**config.mk**
```make
export PLATFORM = asap7
export DESIGN_NAME = qif_neuron_scheduler
export DESIGN_NICKNAME = d
export VERILOG_FILES = /design/src/rtl/qif_neuron_scheduler.sv
export SDC_FILE = /design/constraint.sdc
export NUM_CORES = 1
export LEC_CHECK = 0
export BUFFER_PORTS_ARGS = -buffer_cell BUFx4_ASAP7_75t_R
export CORE_ASPECT_RATIO = 0.7
export CORE_MARGIN = 3
export CORE_UTILIZATION = 67
export CORNER = WC
export DETAILED_ROUTE_END_ITERATION = 7
export PLACE_DENSITY = 0.88
export SLEW_MARGIN = 10
export SYNTH_ARGS = -nofsm -noshare
export SYNTH_HDL_FRONTEND = slang
export SYNTH_SLANG_ARGS = --single-unit
```
**constraint.sdc**
```tcl
# times in ps, capacitances in fF
create_clock -name clk -period 2610 [get_ports clk]
set_input_delay 522 -clock clk [delete_from_list [all_inputs] [get_ports clk]]
set_output_delay 522 -clock clk [all_outputs]
set_load 5 [all_outputs]
```
**src/rtl/qif_neuron_scheduler.sv**
```systemverilog
// Quadratic integrate-and-fire scheduler: one shared 8-bit update datapath swept over NUM_NEURONS state slots.
// Sweep latency 1 + NUM_NEURONS + 1 cycles unstalled; a pending unaccepted spike stalls the sweep in place.
module qif_neuron_scheduler #(
    parameter int                NUM_NEURONS = 4,
    parameter logic signed [7:0] V_TH        = 8'sd50,
    parameter logic signed [7:0] V_RESET     = -8'sd20,
    localparam int               IDX_W       = $clog2(NUM_NEURONS)
) (
    input  logic             clk,
    input  logic             rst_n,
    input  logic             start,
    output logic             busy,
    output logic             step_done,
    input  logic             syn_we,
    input  logic [IDX_W-1:0] syn_addr,
    input  logic [7:0]       syn_data,
    output logic             spike_valid,
    input  logic             spike_ready,
    output logic [IDX_W-1:0] spike_id,
    input  logic [IDX_W-1:0] v_rd_addr,
    output logic [7:0]       v_rd_data
);

    typedef enum logic [1:0] {IDLE = 2'd0, SWEEP = 2'd1, DONE = 2'd2} state_t;

    localparam logic [IDX_W-1:0] LAST_IDX = IDX_W'(NUM_NEURONS - 1);

    state_t            state_q, state_d;
    logic [IDX_W-1:0]  idx_q, idx_d;
    logic signed [7:0] v_q [NUM_NEURONS];
    logic signed [7:0] v_d [NUM_NEURONS];
    logic signed [7:0] i_q [NUM_NEURONS];
    logic signed [7:0] i_d [NUM_NEURONS];
    logic              busy_q, busy_d;
    logic              step_done_q, step_done_d;
    logic              spike_valid_q, spike_valid_d;
    logic [IDX_W-1:0]  spike_id_q, spike_id_d;

    logic              slot_free, commit, fire, syn_addr_ok, rd_addr_ok;
    logic signed [7:0]  v_cur, i_cur;
    logic signed [15:0] v_ext, i_ext, v_div8, i_div4, upd_sum;

    assign syn_addr_ok = int'(syn_addr) < NUM_NEURONS;
    assign rd_addr_ok  = int'(v_rd_addr) < NUM_NEURONS;

    always_comb begin
        v_cur   = v_q[idx_q];
        i_cur   = i_q[idx_q];
        v_ext   = {{8{v_cur[7]}}, v_cur};
        i_ext   = {{8{i_cur[7]}}, i_cur};
        // Signed division truncates toward zero, which is the intended rounding.
        v_div8  = v_ext / 16'sd8;
        i_div4  = i_ext / 16'sd4;
        upd_sum = v_ext + i_div4 + v_div8 * v_div8;
        fire    = v_cur >= V_TH;

        slot_free = !spike_valid_q || spike_ready;
        commit    = (state_q == SWEEP) && slot_free;

        state_d       = state_q;
        idx_d         = idx_q;
        v_d           = v_q;
        i_d           = i_q;
        spike_valid_d = spike_valid_q;
        spike_id_d    = spike_id_q;

        if (spike_valid_q && spike_ready) begin
            spike_valid_d = 1'b0;
        end

        // A new spike loading on the accept cycle overrides the clear, giving back-to-back events.
        if (commit) begin
            if (fire) begin
                v_d[idx_q]    = V_RESET;
                spike_valid_d = 1'b1;
                spike_id_d    = idx_q;
            end else begin
                v_d[idx_q] = upd_sum[7:0];
            end
        end

        if (syn_we && syn_addr_ok) begin
            i_d[syn_addr] = syn_data;
        end

        case (state_q)
            IDLE: begin
                if (start) begin
                    state_d = SWEEP;
                end
            end
            SWEEP: begin
                if (commit) begin
                    if (idx_q == LAST_IDX) begin
                        state_d = DONE;
                        idx_d   = '0;
                    end else begin
                        idx_d = idx_q + 1'b1;
                    end
                end
            end
            DONE:    state_d = IDLE;
            default: state_d = IDLE;
        endcase

        busy_d      = state_d != IDLE;
        step_done_d = state_d == DONE;
    end

    always_ff @(posedge clk) begin
        if (!rst_n) begin
            state_q       <= IDLE;
            idx_q         <= '0;
            busy_q        <= 1'b0;
            step_done_q   <= 1'b0;
            spike_valid_q <= 1'b0;
            spike_id_q    <= '0;
            for (int n = 0; n < NUM_NEURONS; n++) begin
                v_q[n] <= '0;
                i_q[n] <= '0;
            end
        end else begin
            state_q       <= state_d;
            idx_q         <= idx_d;
            busy_q        <= busy_d;
            step_done_q   <= step_done_d;
            spike_valid_q <= spike_valid_d;
            spike_id_q    <= spike_id_d;
            v_q           <= v_d;
            i_q           <= i_d;
        end
    end

    assign busy        = busy_q;
    assign step_done   = step_done_q;
    assign spike_valid = spike_valid_q;
    assign spike_id    = spike_id_q;
    assign v_rd_data   = rd_addr_ok ? v_q[v_rd_addr] : 8'h00;

endmodule
```
==> flow_summary.ini, run 1 <==
[run_status]
outcome = completed

[power]
p_sw_w = 0.0000422
power_frac_seq_pct = 28.3
swShare_pct = 39.9
combinationalPowerShare_pct = 52.2
share_clk_of_total_power_pct = 19.5
leakagePower_nw = 1010
ir_drop_uv = 439
cellPowerDensity_nw_per_um2 = 1270
internal-power_w = 0.0000627

[sta]
slew_viol_final = 0
rsz0062_at_grt = no
hold_slack_ps = 115
setup_viol = 0
worst_pin_slew_ps = 227
layout_min_cycle_time_ps = 1463
final-hold-violation-count = 0
finalCritPeriodShare_pct = 56.0
max_freq_ghz = 0.684
skew_ps = 8.25
relSlewSlack_pct = 28.9
setup_tns_ps = 0

[floorplanning]
die_w_um = 19.4
io_pins = 30
rows = 33
initial_core_util_pct = 70.9
coreArea_um2 = 119
die_area_um2 = 299
die_h_um = 15.4

[yosys]
async_flop_share_pct = 0
synthesis.nets = 728
yosysSeqAreaShare_pct = 24.8
ys_ff_latch = 72
syn_inst = 698
synth.distinct_cells = 43
syn_avg_cell_area_um2 = 0.121
yosys_warnings = 1
ys.flop_type = DFFHQNx1
synth_area_um2 = 84.6

[global_routing]
grt_usage_pct = 6.39
grt_pass1_wl_um = 2600
grt_max_degree = 66
grt_pass1_vias = 5160
overflow = 0

[placed_design]
post-dp-hpwl_um = 1230
place_inst = 685
io_buffers = 29
gp_congestion = 0.608

[hold_path]
hp-class = reg -> reg

[final_layout]
layout_commonest_cell = NAND2x1
drive_gt1_share_pct = 40.5
final_cell_mix = 93 x NAND2x1, 86 x OA211x2, 70 x DFFHQNx1
post-route-util_pct = 69.7
area_delta_synth_final_pct = -1.69
fin_nets = 660
antenna_cells = 0
final_cell_count_no_fill = 701

[setup_path]
crit_path_end_kind = flop
slowest_delay_ps = 156
cp_max_fo = 26
startpoint_type = flop
worstSetupPathType = reg -> reg
path_cells = INVx3 -> AO211x2 -> AND4x1 -> AO21x1 -> AND3x1 -> XNOR2x2 -> XNOR2x2 -> AO32x1 -> XNOR2x2 -> FAx1 -> INVx1 -> FAx1 -> MAJx2 -> MAJx2 -> XNOR2x2 -> OR3x1 -> AO21x1 -> AOI211x1 -> OA31x2
arrival_ps = 1536
crit_path_frequent_cell = XNOR2x2
slowest_stage = DFFHQNx2
required_ps = 2683

[drt]
drt_wl_total_um = 1630
detail_route.wl_per_cell_um = 2.33
drt_iter0_drc = 241
dr.pass1.iters = 4
routed-wl-m4_um = 288
remaining_drc_errors = 0
vias = 5762
ant_nets = 0
routed-wl-m3_um = 733
drt-vias-per-instance = 8.22
drt-m2-wl_um = 576

[clocking]
cts_resized = 0
htreeDepth = 3
clk_path_buf_depth = 2
clk_latency_ps = 95
cts_tree = done
cts-root-buf = BUFx4
numCtsBuffers = 9
path_clk_slew_ps = 42
cts_setup_buffers = 0
hold_buffers = 0
clock_sinks = 72

[job]
drv_cap = 0
-- worst max-delay path: cells and delay by family, from the launching register on --
kind	cells	cell delay, ps
flops	1	156
compound gates	6	362
simple gates	3	219
fa+ha+maj	4	346
buf+inv	2	122
xor+xnor	4	226
-- cells in the mapped netlist (2+ instances only) --
cell type / instances / share of area, %
BUFx12f: 3 / 0.93
AND4x1: 6 / 0.72
NOR2x1: 25 / 2.6
AO221x1: 2 / 0.34
OAI22x1: 2 / 0.34
DFFHQNx1: 72 / 25
AND3x1: 15 / 1.6
OA31x2: 6 / 1.6
AO21x1: 32 / 3.3
OR4x1: 4 / 0.48
AOI211x1: 10 / 2.1
OR3x1: 18 / 1.9
AO211x2: 15 / 4.1
AO31x2: 3 / 0.83
OR4x2: 2 / 0.28
NAND2x1: 93 / 9.6
AO32x1: 3 / 0.41
OAI21x1: 8 / 1.1
XNOR2x2: 20 / 3.8
BUFx2: 100 / 8.6
INVx1: 59 / 3.1
INVx4: 2 / 0.21
FAx1: 13 / 3.1
XOR2x2: 2 / 0.38
OR2x2: 16 / 1.7
BUFx6f: 5 / 0.86
AND2x4: 2 / 0.34
OA21x2: 18 / 2.2
MAJx2: 4 / 0.62
OA211x2: 86 / 12
AND2x2: 29 / 3.0
OR5x1: 6 / 0.83
AOI21x1: 7 / 0.97
-- through the flow --
step	setup WS [ps]	area, um2	total power (W)
floorplan	1344	84.6	0.0000809
global placement	1213	80.7	0.0000847
detailed placement	1171	80.7	0.0000855
CTS	1162	83.2	0.000105
global route	1111	83.2	0.000109
finish	1147	83.2	0.000106
-- registers in the layout, summed over array words and instances (netlist names) --
signal / cells
idx_q: 2
v_q: 32
state_q: 2
spike_id: 2
spike_valid: 1
busy: 1
i_q: 32
-- area by class of cell --
cell class | instances | area (um2)
clock buffers | 11 | 1.56
clock inverters | 5 | 0.919
fillers | 577 | 36.2
inverters | 63 | 2.93
multi-input cells | 454 | 51.8
flip-flops and latches | 72 | 21.0
well taps | 66 | 1.92
repair buffers | 30 | 3.03
-- per-layer routing --
layer | track usage (%) | share of wire [%]
M2 | 15.3 | 35
M3 | 11.7 | 45
M4 | 3.04 | 18
M5 | 0.999 | 1.8
M6 | 0 | 0
M7 | 0 | 0.061
-- path summary, 6_finish.rpt --
check,startpoint,to,slack (ps),cells past startpoint
max,idx_q[0]$_SDFFE_PN0P_,v_q[31]$_SDFFE_PN0P_,1147,19
min,state_q[1]$_SDFF_PN0_,busy$_SDFF_PN0_,115,1
max reg2reg,idx_q[0]$_SDFFE_PN0P_,v_q[31]$_SDFFE_PN0P_,1147,19
min reg2reg,state_q[1]$_SDFF_PN0_,busy$_SDFF_PN0_,115,1
-- kinds of logic (layout without fill, tap and decap cells) --
| kind of cell | count (synthesis) | count (layout) | share of synthesized area, % |
|---|---|---|---|
| AO/OA/AOI/OAI | 196 | 196 | 29.8 |
| XOR/XNOR | 22 | 22 | 4.17 |
| adder cells (fa/ha/maj) | 17 | 17 | 3.76 |
| buffers and inverters | 172 | 109 | 14.0 |
| flip-flops | 72 | 72 | 24.8 |
| AND/OR/NAND/NOR | 219 | 219 | 23.4 |
-- power groups by stage --
| stage | clock network, W | registers, W | logic [W] |
|---|---|---|---|
| after floorplan | 0 | 0.0000303 | 0.0000505 |
| after global placement | 0 | 0.0000309 | 0.0000538 |
| after detailed placement | 0 | 0.0000310 | 0.0000545 |
| after CTS | 0.0000207 | 0.0000299 | 0.0000548 |
| after global routing | 0.0000215 | 0.0000300 | 0.0000578 |
| final | 0.0000207 | 0.0000299 | 0.0000553 |
(Power assumes the default switching activity.)
==> run 2: changes to the inputs <==
- CORE_UTILIZATION: 67 -> 56
- PLACE_DENSITY: 0.88 -> 0.79
- clock period: 2610 -> 1260 ps (I/O delays scaled with it)
==> run 2 against run 1 <==
Net effect:
- critical endpoint unchanged
- die area up 13%
- critical path type unchanged
- cell area is 6.0% higher
- non-clock buffer count is 51 higher
- via count rose by 5.1%
- highest routed layer is now M6
- critical path depth rose by 3
- register-to-register slack worse by 1100 ps
- combinational power up 130%
- cell count rose by 8.4%
==> flow_summary.ini, run 2 (same netlist as run 1, synthesis figures left out) <==
[final_layout]
antenna_cells = 0
final_cell_mix = 91 x NAND2x1, 86 x OA211x2, 70 x DFFHQNx1
area_delta_synth_final_pct = 4.19
top_regs = i_q (32), v_q (32)
layout_commonest_cell = NAND2x1
post-route-util_pct = 60.3
drive_gt1_share_pct = 45.9
fin_nets = 711

[setup_path]
startpoint_type = flop
slowest_stage = DFFHQNx2
required_ps = 1334
arrival_ps = 1301
worstSetupPathType = reg -> reg
r2r_start = idx_q[0]$_SDFFE_PN0P_
cp_max_fo = 12
path_buf_inv = 5
cp-startpoint = idx_q[0]$_SDFFE_PN0P_
crit_family = adder cells
path_cells = INVx6 -> BUFx2 -> AO211x2 -> AND4x2 -> AO21x2 -> BUFx6f -> AND3x1 -> XNOR2x2 -> XNOR2x2 -> AO32x1 -> XNOR2x2 -> FAx1 -> INVx1 -> FAx1 -> MAJx2 -> MAJx2 -> XNOR2x2 -> OR3x1 -> AO21x1 -> AOI211x1 -> BUFx6f -> OA31x2
slowest_delay_ps = 132
crit_path_frequent_cell = XNOR2x2
crit_path_end_kind = flop

[sta]
layout_min_cycle_time_ps = 1226
skew_ps = 6.59
rsz0062_at_grt = yes
final-hold-violation-count = 0
relSlewSlack_pct = 28.3
finalCritPeriodShare_pct = 97.3
max_freq_ghz = 0.815
slew_viol_final = 0
setup_ws_ps = 33.6
worst_pin_slew_ps = 229
setup_viol = 0

[clocking]
cts_tree = done
clock_sinks = 72
path_clk_slew_ps = 38
cts-root-buf = BUFx4
clk_path_buf_depth = 2
clk_latency_ps = 95
numCtsBuffers = 9
htreeDepth = 3

[power]
ir_drop_uv = 1160
internal-power_w = 0.000138
share_clk_of_total_power_pct = 17.5
swShare_pct = 39.2
power_frac_seq_pct = 26.8
cellPowerDensity_nw_per_um2 = 2600
combinationalPowerShare_pct = 55.7
total_power_w = 0.000229
leakagePower_nw = 1120
p_sw_w = 0.0000896

[drt]
drt_wl_total_um = 1760
drt-vias-per-instance = 7.97
vias = 6054
remaining_drc_errors = 0
drt_iter0_drc = 132
ant_nets = 0
detail_route.wl_per_cell_um = 2.31
dr.pass1.iters = 4

[placed_design]
preCtsSetupSlack_ps = -19.2
io_buffers = 29
gp_congestion = 0.562
post-dp-hpwl_um = 1280

[floorplanning]
die_h_um = 16.3
coreArea_um2 = 146
die_area_um2 = 337
initial_core_util_pct = 57.9
io_pins = 30
rows = 37
die_w_um = 20.7

[global_routing]
grt_max_degree = 66
grt_usage_pct = 6.00
grt_pass1_wl_um = 2690
grt_pass1_vias = 5351
overflow = 0

[run_status]
outcome = completed

[hold_path]
hold_path.startpoint = spike_id[1]$_SDFFE_PN0P_
hp-class = reg -> reg

[job]
drv_cap = 0
==> run 2: cell types whose count changed in the layout (fill, tap and decap cells not counted), sizes merged <==
cell / delta
BUF: +52
CKINVDC: -1
==> run 2: power by group through the flow <==
stage,sequential (W),combinational (W),clock (W)
6_report,0.0000613,0.000127,0.0000401
3_3_place_gp,0.0000632,0.000115,0
5_1_grt,0.0000614,0.000133,0.0000420
4_1_cts,0.0000611,0.000118,0.0000402
3_5_place_dp,0.0000632,0.000117,0
2_1_floorplan,0.0000626,0.000104,0
==> run 2: per-layer routing <==
layer	wire (um)	vias to the layer above	track usage (%)
M7	0	-	0
M6	2	0	0
M5	44	2	1.16
M4	265	38	2.77
M3	783	460	10.7
M2	660	3269	14.5
M1	-	2285	-
==> run 2: worst paths after layout <==
path | to | slack [ps] | cells past startpoint
min | spike_id[1]$_SDFFE_PN0P_ | 114 | 2
max | v_q[31]$_SDFFE_PN0P_ | 34 | 22
max reg2reg | v_q[31]$_SDFFE_PN0P_ | 34 | 22
min reg2reg | spike_id[1]$_SDFFE_PN0P_ | 114 | 2
==> run 2: what timing repair did <==
item	in CTS	in global routing
pin swaps	3	23
cloned	0	2
setup buffers	7	23
resized for setup	2	27
endpoints found under the setup margin	4	4
endpoints found under the hold margin	0	0
hold buffers	0	0
==> run 2: worst min-delay path, cell delays in order, from the launching register on <==
cell and delay, ps:
DFFHQNx1 75, INVx1 15, OA211x2 47
==> run 2: through the flow <==
step / hold slack [ps] / instances / area, um2 / setup TNS [ps]
after global routing: 116 / 760 / 88.1 / -27.5
after floorplan: 103 / 698 / 84.6 / 0
final: 114 / 760 / 88.1 / 0
after detailed placement: 113 / 712 / 82.3 / -73.1
after global placement: 114 / 712 / 82.3 / -55.4
after CTS: 113 / 735 / 85.0 / 0
==> run 2: layout make-up <==
class | count | area, um2
Clock inverter | 4 | 0.598
Sequential cell | 72 | 21.0
Timing Repair Buffer | 81 | 7.67
Multi-Input combinational cell | 454 | 52.2
Clock buffer | 12 | 1.55
Tap cell | 74 | 2.16
Inverter | 63 | 2.99
Fill cell | 702 | 58.1
